==> config.mk <==
export PLATFORM = ihp-sg13g2
export DESIGN_NAME = serial_capture_fifo
export DESIGN_NICKNAME = d
export VERILOG_FILES = /design/src/rtl/serial_capture_fifo_pkg.sv /design/src/rtl/serial_capture_fifo_sync_fifo.sv /design/src/rtl/serial_capture_fifo.sv
export SDC_FILE = /design/constraint.sdc
export NUM_CORES = 1
export LEC_CHECK = 0
export BUFFER_PORTS_ARGS = -buffer_cell sg13g2_buf_2
export CORE_ASPECT_RATIO = 1.5
export CORE_MARGIN = 20
export CORE_UTILIZATION = 40
export CTS_CLUSTER_SIZE = 4
export DETAILED_ROUTE_END_ITERATION = 6
export GPL_TIMING_DRIVEN = 0
export MAX_ROUTING_LAYER = Metal4
export SLEW_MARGIN = 25
export SYNTH_ARGS = -nofsm -noshare
export SYNTH_HDL_FRONTEND = slang
export SYNTH_SLANG_ARGS = --single-unit
==> constraint.sdc <==
create_clock -name clk -period 2.95 [get_ports clk]
set_input_delay 0 -clock clk [delete_from_list [all_inputs] [get_ports clk]]
set_output_delay 0 -clock clk [all_outputs]
set_load 0.005 [all_outputs]
==> src/rtl/serial_capture_fifo_pkg.sv <==
// Shared definitions for the serial capture buffer: bit-order encodings
// used to select the shift direction of the deserialiser.
package serial_capture_fifo_pkg;

  localparam bit ORDER_MSB_FIRST = 1'b1;
  localparam bit ORDER_LSB_FIRST = 1'b0;

endpackage

==> src/rtl/serial_capture_fifo_sync_fifo.sv <==
// Synchronous FIFO with a registered head word and an occupancy count.
// The head register holds its last value while the FIFO is empty.
module sync_fifo #(
  parameter int WIDTH = 8,
  parameter int DEPTH = 4
) (
  input  logic                         clk,
  input  logic                         rst,
  input  logic                         push,
  input  logic [WIDTH-1:0]             wr_data,
  input  logic                         pop,
  output logic [WIDTH-1:0]             rd_data,
  output logic                         full,
  output logic                         empty,
  output logic [$clog2(DEPTH+1)-1:0]   level
);

  localparam int PTR_W = $clog2(DEPTH);
  localparam int LVL_W = $clog2(DEPTH+1);

  logic [WIDTH-1:0] mem [DEPTH];
  logic [PTR_W-1:0] wr_ptr;
  logic [PTR_W-1:0] rd_ptr;
  logic [PTR_W-1:0] rd_ptr_inc;
  logic [LVL_W-1:0] level_q;
  logic [WIDTH-1:0] head_q;
  logic             pop_ok;
  logic             push_ok;

  assign empty      = (level_q == '0);
  assign full       = (level_q == LVL_W'(DEPTH));
  assign pop_ok     = pop && !empty;
  // A full FIFO still accepts a word when the head leaves in the same cycle.
  assign push_ok    = push && (!full || pop_ok);
  assign rd_ptr_inc = rd_ptr + PTR_W'(1);

  assign rd_data = head_q;
  assign level   = level_q;

  always_ff @(posedge clk) begin
    if (push_ok) begin
      mem[wr_ptr] <= wr_data;
    end
  end

  always_ff @(posedge clk) begin
    if (rst) begin
      wr_ptr  <= '0;
      rd_ptr  <= '0;
      level_q <= '0;
      head_q  <= '0;
    end else begin
      if (push_ok) begin
        wr_ptr <= wr_ptr + PTR_W'(1);
      end
      if (pop_ok) begin
        rd_ptr <= rd_ptr_inc;
      end

      case ({push_ok, pop_ok})
        2'b10:   level_q <= level_q + LVL_W'(1);
        2'b01:   level_q <= level_q - LVL_W'(1);
        default: level_q <= level_q;
      endcase

      // Head is the next stored entry, or the incoming word when it is the only one.
      if (pop_ok) begin
        if (level_q == LVL_W'(1)) begin
          if (push_ok) begin
            head_q <= wr_data;
          end
        end else begin
          head_q <= mem[rd_ptr_inc];
        end
      end else if (empty && push_ok) begin
        head_q <= wr_data;
      end
    end
  end

endmodule

==> src/rtl/serial_capture_fifo.sv <==
// Serial deserialiser with manual/automatic word capture into a FIFO,
// a sticky overflow flag and a live view of the shift register.
module serial_capture_fifo
  import serial_capture_fifo_pkg::*;
#(
  parameter int WIDTH      = 8,
  parameter int DEPTH      = 4,
  parameter int MSB_FIRST  = 1,
  parameter int AUTO_STORE = 0
) (
  input  logic                         clk,
  input  logic                         rst,
  input  logic                         bit_in,
  input  logic                         bit_valid,
  input  logic                         store,
  output logic [WIDTH-1:0]             out_data,
  output logic                         out_valid,
  input  logic                         out_ready,
  output logic [$clog2(DEPTH+1)-1:0]   level,
  output logic                         overflow,
  input  logic                         ovf_clr,
  output logic [WIDTH-1:0]             current_shift
);

  localparam int CNT_W = (WIDTH > 2) ? $clog2(WIDTH) : 1;
  localparam logic [CNT_W-1:0] CNT_MAX = CNT_W'(WIDTH - 1);
  localparam bit SHIFT_ORDER = (MSB_FIRST != 0) ? ORDER_MSB_FIRST : ORDER_LSB_FIRST;
  localparam bit AUTO_EN     = (AUTO_STORE != 0);

  logic [WIDTH-1:0] shift_q;
  logic [WIDTH-1:0] shift_next;
  logic [CNT_W-1:0] bit_cnt;
  logic             overflow_q;
  logic             capture;
  logic             pop;
  logic             fifo_full;
  logic             fifo_empty;
  logic             drop;

  always_comb begin
    shift_next = shift_q;
    if (bit_valid) begin
      if (SHIFT_ORDER == ORDER_MSB_FIRST) begin
        shift_next = {shift_q[WIDTH-2:0], bit_in};
      end else begin
        shift_next = {bit_in, shift_q[WIDTH-1:1]};
      end
    end
  end

  // Manual and automatic capture in the same cycle collapse into one push.
  assign capture   = store || (AUTO_EN && bit_valid && (bit_cnt == CNT_MAX));
  assign out_valid = !fifo_empty;
  assign pop       = out_valid && out_ready;
  assign drop      = capture && fifo_full && !pop;

  always_ff @(posedge clk) begin
    if (rst) begin
      shift_q    <= '0;
      bit_cnt    <= '0;
      overflow_q <= 1'b0;
    end else begin
      shift_q <= shift_next;

      if (capture) begin
        bit_cnt <= '0;
      end else if (bit_valid) begin
        bit_cnt <= (bit_cnt == CNT_MAX) ? '0 : bit_cnt + CNT_W'(1);
      end

      if (drop) begin
        overflow_q <= 1'b1;
      end else if (ovf_clr) begin
        overflow_q <= 1'b0;
      end
    end
  end

  sync_fifo #(
    .WIDTH (WIDTH),
    .DEPTH (DEPTH)
  ) u_fifo (
    .clk     (clk),
    .rst     (rst),
    .push    (capture),
    .wr_data (shift_next),
    .pop     (pop),
    .rd_data (out_data),
    .full    (fifo_full),
    .empty   (fifo_empty),
    .level   (level)
  );

  assign overflow      = overflow_q;
  assign current_shift = shift_q;

endmodule
==> ihp-sg13g2_excerpts/config.mk <==
# From ihp-sg13g2/config.mk (excerpt)
# A value set with ?= is a default, which the design's own settings replace.
export DONT_USE_CELLS += \
sg13g2_lgcp_1 \
sg13g2_sighold \
sg13g2_slgcp_1 \
sg13g2_dfrbp_2
export CORE_MARGIN ?= 17.5
export PLACE_DENSITY ?= 0.65
export MIN_ROUTING_LAYER    ?= Metal2
export MAX_ROUTING_LAYER    ?= Metal5
==> ihp-sg13g2_excerpts/tech.lef <==
# From ihp-sg13g2/lef/sg13g2_tech.lef (excerpt)
LAYER Metal2
  TYPE ROUTING ;
  DIRECTION VERTICAL ;
  PITCH 0.48 ;
  WIDTH 0.20 ;
END Metal2
LAYER Metal3
  TYPE ROUTING ;
  DIRECTION HORIZONTAL ;
  PITCH 0.42 ;
  WIDTH 0.20 ;
END Metal3
LAYER Metal4
  TYPE ROUTING ;
  DIRECTION VERTICAL ;
  PITCH 0.48 ;
  WIDTH 0.20 ;
END Metal4
LAYER Metal5
  TYPE ROUTING ;
  DIRECTION HORIZONTAL ;
  PITCH 0.42 ;
  WIDTH 0.20 ;
END Metal5
# From ihp-sg13g2/lef/sg13g2_stdcell.lef (excerpt)
SITE CoreSite
  CLASS CORE ;
  SIZE 0.48 BY 3.78 ;
END CoreSite
==> ihp-sg13g2_excerpts/setRC.tcl <==
# From ihp-sg13g2/setRC.tcl (excerpt)
# kohm/um and pF/um, for estimates until the routed wires are extracted.
set_layer_rc -layer Metal2 -resistance 2.53519E-03 -capacitance 1.69121E-04
set_layer_rc -layer Metal3 -resistance 1.54329E-03 -capacitance 1.82832E-04
set_layer_rc -layer Metal4 -resistance 6.31424E-04 -capacitance 1.66454E-04
set_layer_rc -layer Metal5 -resistance 6.84051E-04 -capacitance 8.57431E-05
set_wire_rc -signal -resistance 2.07259E-03 -capacitance 1.73072E-04
set_wire_rc -clock -resistance 2.48603E-03 -capacitance 1.44812E-04
==> ihp-sg13g2_excerpts/cells.lib <==
/* Parts of the Liberty data used for synthesis and timing (excerpt, values as in the source).
   Cells: for some kinds of gate, the type with the most total area after synthesis (run 1). Some
   cells of the worst setup path after synthesis (run 1) are included. Delay tables are given for
   some arcs of that path. The other tables are samples, cut to their first index points. Everything
   else is left out. */
/* ihp-sg13g2/lib/sg13g2_stdcell_typ_1p20V_25C.lib */
library (sg13g2_stdcell_typ_1p20V_25C) {
  delay_model : table_lookup;
  capacitive_load_unit (1,pf);
  leakage_power_unit : "1pW";
  time_unit : "1ns";
  voltage_unit : "1V";
  nom_temperature : 25;
  nom_voltage : 1.2;
  operating_conditions (sg13g2_stdcell_typ_1p20V_25C) {
    process : 1;
    temperature : 25;
    voltage : 1.2;
  }
  lu_table_template (TIMING_DELAY_7x7ds1) {
    variable_1 : input_net_transition;
    variable_2 : total_output_net_capacitance;
  }
  power_lut_template (passive_POWER_7x1ds1) {
    variable_1 : input_transition_time;
  }
  cell (sg13g2_a21oi_1) {
    area : 9.072;
    cell_leakage_power : 114.477;
    pin (Y) {
      direction : "output";
      function : "!((A1*A2)+B1)";
    }
    pin (A1) {
      direction : "input";
      capacitance : 0.00301392;
    }
    pin (A2) {
      direction : "input";
      capacitance : 0.00304949;
    }
    pin (B1) {
      direction : "input";
      capacitance : 0.00287829;
    }
  }
  cell (sg13g2_and2_1) {
    area : 9.072;
    cell_leakage_power : 137.61;
    pin (X) {
      direction : "output";
      function : "(A*B)";
    }
    pin (A) {
      direction : "input";
      capacitance : 0.00254256;
    }
    pin (B) {
      direction : "input";
      capacitance : 0.00253612;
    }
  }
  cell (sg13g2_dfrbpq_1) {
    area : 48.9888;
    cell_leakage_power : 510.516;
    pin (Q) {
      direction : "output";
      function : "IQ";
      timing () {
        related_pin : "CLK";
        timing_sense : non_unate;
        timing_type : rising_edge;
        cell_fall (TIMING_DELAY_7x7ds1) {
          index_1 ("0.0186, 0.0966, 0.174, 0.3294, 0.6408, 1.263, 2.5074");
          index_2 ("0.001, 0.0234, 0.039, 0.0648, 0.108, 0.18, 0.3");
          values ( \
            "0.154285, 0.209118, 0.243731, 0.300859, 0.396453, 0.555453, 0.820278", \
            "0.191894, 0.246853, 0.281603, 0.338701, 0.434144, 0.593605, 0.857955", \
            "0.217177, 0.272107, 0.306819, 0.363899, 0.459339, 0.618299, 0.883161", \
            "0.253708, 0.308658, 0.343414, 0.400468, 0.495945, 0.654813, 0.919667", \
            "0.304544, 0.359502, 0.394272, 0.451322, 0.546755, 0.705678, 0.97054", \
            "0.373717, 0.428682, 0.463415, 0.520528, 0.615938, 0.774976, 1.03977", \
            "0.460282, 0.51517, 0.549932, 0.607023, 0.702482, 0.861511, 1.12629" \
          );
        }
      }
    }
    pin (CLK) {
      direction : "input";
      capacitance : 0.00276968;
      internal_power () {
        rise_power (passive_POWER_7x1ds1) {
          index_1 ("0.0186, 0.0966, 0.174");
          values ( \
            "0.0110468, 0.0106605, 0.0106869" \
          );
        }
      }
    }
    pin (D) {
      direction : "input";
      capacitance : 0.00141962;
    }
    pin (RESET_B) {
      direction : "input";
      capacitance : 0.00508666;
    }
    ff (IQ,IQN) {
      clear : "RESET_B'";
      clocked_on : "CLK";
      next_state : "D";
    }
  }
  cell (sg13g2_mux2_1) {
    area : 18.144;
    cell_leakage_power : 246.339;
    pin (X) {
      direction : "output";
      function : "(!S*A0)+(S*A1)";
    }
    pin (A0) {
      direction : "input";
      capacitance : 0.00278055;
    }
    pin (A1) {
      direction : "input";
      capacitance : 0.00288461;
    }
    pin (S) {
      direction : "input";
      capacitance : 0.00505031;
    }
  }
  cell (sg13g2_nor3_2) {
    area : 16.3296;
    pin (Y) {
      direction : "output";
      function : "!(A+B+C)";
      timing () {
        related_pin : "C";
        timing_sense : negative_unate;
        timing_type : combinational;
        cell_rise (TIMING_DELAY_7x7ds1) {
          index_1 ("0.0186, 0.0966, 0.174, 0.3294, 0.6408, 1.263, 2.5074");
          index_2 ("0.001, 0.0468, 0.078, 0.1296, 0.216, 0.36, 0.6");
          values ( \
            "0.0462979, 0.253526, 0.390759, 0.617562, 0.997037, 1.62928, 2.68308", \
            "0.0695274, 0.282839, 0.420789, 0.648393, 1.02916, 1.66096, 2.71514", \
            "0.0837911, 0.313448, 0.451341, 0.678827, 1.05892, 1.69223, 2.74592", \
            "0.103388, 0.372808, 0.514885, 0.74282, 1.1224, 1.75539, 2.80949", \
            "0.131708, 0.469908, 0.631673, 0.872589, 1.25616, 1.88833, 2.94145", \
            "0.171893, 0.606864, 0.806901, 1.08925, 1.50625, 2.1514, 3.20189", \
            "0.229713, 0.794729, 1.05377, 1.40776, 1.91268, 2.63493, 3.73142" \
          );
        }
      }
    }
    pin (A) {
      direction : "input";
      capacitance : 0.00575969;
    }
    pin (B) {
      direction : "input";
      capacitance : 0.0057518;
    }
    pin (C) {
      direction : "input";
      capacitance : 0.00557185;
    }
  }
  cell (sg13g2_o21ai_1) {
    area : 9.072;
    cell_leakage_power : 126.64;
    pin (Y) {
      direction : "output";
      function : "!((A1+A2)*B1)";
    }
    pin (A1) {
      direction : "input";
      capacitance : 0.00337155;
    }
    pin (A2) {
      direction : "input";
      capacitance : 0.0033406;
    }
    pin (B1) {
      direction : "input";
      capacitance : 0.00320963;
    }
  }
}
======== Cells and area after synthesis (run 1), for the excerpt's cell types ========
instances and area
  cell type         count  total area (µm²)
  dfrbpq_1          56     2743.4
  mux2_1            40     725.8
  a21oi_1           20     181.4
  o21ai_1           15     136.1
  and2_1            10     90.7
  nor3_2            3      49.0
  other types (21)  68     894.4
  all cells         212    4820.8

======== Slew, load and delay along the worst setup path after synthesis (run 1) ========
Ideal clock, no wire load.
launch
  path type ............................... register -> register
  launch clock arrival .................... 0.0000 ns
arcs
  cell type  timing arc  transitions  input transition (ns)  load capacitance (pF)  arc delay (ns)  arrival at the output (ns)
  dfrbpq_1   CLK->Q      rise->fall   0.0000                 0.0218                 0.1961          0.1961
  buf_16     A->X        fall->fall   0.0740                 0.0289                 0.0945          0.2906
  nor2b_2    B_N->Y      fall->fall   0.0233                 0.0084                 0.0818          0.3724
  a21o_2     A2->X       fall->fall   0.0309                 0.0194                 0.1618          0.5342
  nor3_2     C->Y        fall->rise   0.0550                 0.0408                 0.2395          0.7737
  mux2_1     S->X        rise->fall   0.2860                 0.0014                 0.2165          0.9903
end of the path
  data arrival time ....................... 0.9903 ns
  required time ........................... 2.8279 ns
  setup slack ............................. 1.8376 ns

==> results of run 1 <==
-- routing by layer --
metal | GRT usage (%) | share of wire (%) | up-vias | wire length, um
Metal5 | - | 0 | - | 0
Metal4 | 0 | 1.3 | 0 | 104
Metal3 | 7.22 | 40 | 8 | 3310
Metal2 | 14.9 | 58 | 766 | 4780
Metal1 | - | - | 948 | -
-- worst max path at each step --
stage / slack [ps] / cells after the start / from / end
after global placement: 1620 / 5 / u_fifo.level[2] / u_fifo.mem[2][1]
after detailed placement: 1410 / 9 / u_fifo.level[2] / u_fifo.rd_data[2]
after global routing: 1290 / 9 / u_fifo.level[2] / u_fifo.rd_data[1]
after CTS: 1380 / 9 / u_fifo.level[2] / u_fifo.rd_data[1]
final: 1400 / 9 / u_fifo.level[2] / u_fifo.rd_data[1]
after floorplan: 1840 / 5 / u_fifo.level[2] / u_fifo.mem[0][0]
-- synth_stat cells, drive strengths merged, types with 2 or more instances --
master / number
or3: 2
nand2b: 2
nand2: 2
nand3: 4
o21ai: 15
mux4: 8
a22oi: 2
nor2: 9
xor2: 3
nand3b: 2
and2: 10
mux2: 40
nor3: 5
dfrbpq: 56
buf: 13
inv: 6
nor2b: 10
a21oi: 20
-- state kept, by name, summed over array words and instances (netlist names) --
register	count
overflow	1
u_fifo.rd_ptr	2
u_fifo.wr_ptr	2
u_fifo.rd_data	8
u_fifo.mem	32
current_shift	8
u_fifo.level	3
-- per-stage QoR --
step / cell area (um^2) / hold WS [ps]
CTS: 5680 / 6.65
finish: 5680 / 17.7
floorplan: 5220 / 114
global route: 5680 / 16.7
global placement: 5440 / 229
detailed placement: 5500 / 228
-- area by class of cell --
cell class                      count  area share, %
Clock buffer                        9           2.30
Inverter                            6          0.575
Buffer                             13           2.75
Multi-Input combinational cell    136           33.1
Tie cell                           56           7.15
Sequential cell                    56           48.3
Timing Repair Buffer               36           5.84
-- logic make-up after synthesis --
family,synth area share [%]
and+or+nand+nor,9.11
DFF,56.9
AOI/OAI and AO/OA,7.34
muxes,21.4
other,0.151
xor gates and xnor gates,1.20
buffers and inverters,3.91
-- where the power goes --
group	switching (mW)	internal (mW)	total [mW]
clock network	0.156	0.113	0.269
registers	0.0156	1.08	1.09
logic	0.0598	0.0717	0.131
total	0.232	1.26	1.49
-- critical path, stage by stage (launching register included) --
cell and delay, ps:
dfrbpq_1 220, buf_16 90, buf_1 140, or3_2 230, a22oi_1 90, buf_2 140, buf_2 130, buf_1 210
o21ai_1 90, a21oi_1 80
-- repair_timing --
action                                 in CTS  in global routing
gates resized for setup                     0                  0
hold buffers                                3                  0
endpoints found under the hold margin       2                  0
==> flow_summary.yaml, run 1 <==
status:
  status: "complete, no violations"
cts:
  cts.sinks: 56
  clk_latency_ps: 240
  cts_tree: "done"
  clockBufferDepth: 2
  htree_num_levels: 3
  numCtsBuffers: 9
  cts_setup_buffers: 0
  cts_root_buffer: "buf_4"
  clk_pin_slew_ps: 50
worst_setup_path:
  cp.required_ps: 3060
  crit_fanout: 8
  reg2reg_from: "u_fifo.level[2]"
  reg2reg_to: "u_fifo.rd_data[1]"
  cp.arrival_ps: 1660
  crit_type: "flip-flop to flip-flop"
  worstSetupStartpointType: "flip-flop"
  r2r_cells: 9
  end_kind: "flip-flop"
  r2r_slack_ps: 1400
timing:
  drv_slew: 0
  fin_crit_sh_pct: 52.4
  setup_ws_ps: 1400
  max_freq_mhz: 647
  hold_viol: 0
  relSlewSlack_pct: 79.9
  setup_violations: 0
  skew_ps: 4.74
  timing_worst_slew_pin_value_ps: 503
  rsz0062_at_grt: "false"
  layout_min_cycle_time_ps: 1550
  finalSetupTns_ps: 0
  drv_fanout: 0
layout:
  nets: 321
  seq_area_um2: 2740
  drive_gt1_share_pct: 15.1
  layout_common_cells: "dfrbpq_1 (56), tiehi (56), mux2_1 (40)"
  multi_input_area_um2: 1880
  diodes: 0
  fillers: 660
  fin_cells: 312
  final_core_util_pct: 49.5
  syn_to_final_growth_pct: 17.9
worst_hold_path:
  hold_class: "input pin to flip-flop"
  hold_end: "u_fifo.level[0]"
  hold_start: "rst"
  whs_path_depth: 2
drt:
  drc_errors: 0
  firstDrtPassIters: 4
  wl_per_cell_um: 26.3
  num_vias: 1722
  drt_iter0_markers: 66
  via_per_inst: 5.52
  wl_um: 8200
  ant_nets: 0
global_route:
  grtUsageTotal_pct: 7.35
  grt-ovfl-total: 0
  grt_pass1_wl_um: 13000
  grt_pass1_vias: 1883
  antenna_found_initial: 0
  grt_max_degree: 9
yosys:
  synth_top_area_share_pct: 56.9
  ys_types: 27
  synthesis.area_um2: 4820
  ys.flop_type: "dfrbpq_1"
  synth_area_leaders: "dfrbpq_1 (57%), mux2_1 (15%), mux4_1 (6.3%)"
  syn_inst: 212
  ys_ff_latch: 56
  postSynthAreaPerCell_um2: 22.7
  yosys.area.top_type: "dfrbpq_1"
  ys_seq_area_share_pct: 56.9
  synth.yosys.warnings: 1
floorplanning:
  nWellTaps: 0
  rows: 34
  die_w_um: 130
  core-area_um2: 11500
  die_y_um: 174
  ios: 28
  start_util_pct: 42.0
  fp.dieArea_um2: 22600
place:
  dp_slack_ps: 1410
  place_inst: 300
  hpwl_um: 6130
  routabilityCongestion: 0.617
  io_buffers: 24
flow_run:
  maxCapViolCount: 0
pwr:
  leakage_nw: 384
  power_density_nw_per_um2: 263
  total_power_mw: 1.49
  ir_drop_uv: 917
Note: power is estimated with default switching activity, not from simulation.
==> run 2: changes to the inputs <==
clock period = 1.35 ns   (was 2.95 ns; I/O delays follow)
==> run 2 against run 1 <==
Against the previous run: total power rose by 120%; via count increased by 2.0%; sequential cell count is the same; register-to-register slack got worse by 1300 ps; non-clock buffer count grew 4; sequential power rose by 120%; cell count increased by 1.3%; critical path type unchanged; critical endpoint is now overflow; largest cell class unchanged.
==> flow_summary.yaml, run 2 (synthesis results as in run 1) <==
status:
  status: "complete, no violations"
floorplanning:
  start_util_pct: 42.0
  rows: 34
  core-area_um2: 11500
  fp.dieArea_um2: 22600
  die_y_um: 174
  ios: 28
  die_w_um: 130
  nWellTaps: 0
global_route:
  grt_pass1_vias: 1898
  grt_max_degree: 9
  grt-ovfl-total: 0
  grtUsageTotal_pct: 7.38
  grt_pass1_wl_um: 13000
  antenna_found_initial: 0
timing:
  setup_ws_ps: 103
  relSlewSlack_pct: 87.3
  max_freq_mhz: 802
  timing_worst_slew_pin_value_ps: 318
  holdWs_ps: 17.5
  skew_ps: 5.77
  hold_viol: 0
  setup_violations: 0
  layout_min_cycle_time_ps: 1250
  fin_crit_sh_pct: 92.4
  drv_slew: 0
  drv_fanout: 0
  rsz0062_at_grt: "false"
worst_setup_path:
  crit_path_max_incr_delay_ps: 390
  crit_type: "flip-flop to flip-flop"
  cp.arrival_ps: 1370
  slowest_stage: "dlygate4sd3_1"
  end_kind: "flip-flop"
  crit_family: "buffers and inverters"
  crit_chain: "buf_16, buf_4, nor2b_2, and2_1, a22oi_1, dlygate4sd3_1, nor2_1"
  crit_fanout: 8
  worst-path-buf-inv: 3
  r2r_slack_ps: 100
  worstSetupStartpointType: "flip-flop"
  cp.required_ps: 1470
drt:
  dr.max_layer_used: "Metal4"
  via_per_inst: 5.56
  num_vias: 1756
  wl_um: 8210
  firstDrtPassIters: 4
  wl_per_cell_um: 26.0
  wl_metal2_um: 4680
  metal3_wirelength_um: 3360
  route.metal4.wl_um: 176
  ant_nets: 0
  drt_iter0_markers: 78
  drc_errors: 0
layout:
  fillers: 651
  seq_area_um2: 2750
  drive_gt1_share_pct: 18.4
  syn_to_final_growth_pct: 20.5
  multi_input_area_um2: 1890
  diodes: 0
  largest_reg_flops: 32
  nets: 325
  regMostFlops: "u_fifo.mem"
  final_common_cell: "tiehi"
  design_area_um2: 5810
  final_core_util_pct: 50.6
  layout_common_cells: "tiehi (56), dfrbpq_1 (55), mux2_1 (40)"
place:
  io_buffers: 24
  routabilityCongestion: 0.617
  dp_slack_ps: -192
  hpwl_um: 6130
  place_area_um2: 5500
cts:
  cts_root_buffer: "buf_4"
  clk_pin_slew_ps: 50
  clk_latency_ps: 240
  clockBufferDepth: 2
  numCtsBuffers: 9
  htree_num_levels: 3
  cts.sinks: 56
  cts_tree: "done"
pwr:
  ir_drop_uv: 2000
  leakage_nw: 379
  power_density_nw_per_um2: 566
flow_run:
  maxCapViolCount: 0
worst_hold_path:
  hold_class: "input pin to flip-flop"
==> run 2: changes by cell type in the layout (fill, tap and decap cells not counted), sizes merged <==
cell,before,now
buf,55,59
==> run 2: path summary, 6_finish.rpt <==
kind	endpoint	from	depth (start not counted)
hold / removal	u_fifo.level[0]	rst	2
setup / recovery	overflow	u_fifo.level[2]	7
setup reg to reg	overflow	u_fifo.level[2]	7
hold reg to reg	u_fifo.mem[0][7]	u_fifo.mem[0][7]	1
==> run 2: where the power goes <==
group,switching (mW),internal [mW],total [mW]
sequential,0.0343,2.36,2.39
clock,0.343,0.246,0.590
combinational,0.134,0.173,0.307
total,0.511,2.78,3.29
==> run 2: cell type report <==
class                           count  share of cell area, %
Buffer                             13                   2.81
Clock buffer                        9                   2.25
Inverter                            6                  0.562
Multi-Input combinational cell    136                   32.5
Sequential cell                    56                   47.3
Tie cell                           56                   7.00
Timing Repair Buffer               40                   7.65
==> run 2: timing repair <==
item                                   4_1_cts  5_1_grt
setup buffers                                4        0
pin swaps                                    3        0
gates resized for setup                      5        8
setup endpoints to repair                   34       13
endpoints found under the hold margin        2        0
hold buffers                                 3        0
==> run 2: routing by layer <==
metal	vias to the layer above	global-route usage (%)
Metal5	-	-
Metal2	784	14.9
Metal1	958	-
Metal3	14	7.31
Metal4	0	0
==> run 2: per-stage QoR <==
step | total power [mW] | std cells | setup TNS, ps
final | 3.29 | 316 | 0
after global routing | 3.39 | 316 | 0
after CTS | 3.30 | 316 | 0
after detailed placement | 2.71 | 300 | -4780
after global placement | 2.69 | 291 | 0
after floorplan | 2.62 | 267 | 0
==> run 2: worst register-to-register path: stages, from the launching register on <==
cell,delay [ps]
dfrbpq_2,220
buf_16,80
buf_4,100
nor2b_2,130
and2_1,110
a22oi_1,50
dlygate4sd3_1,390
nor2_1,50
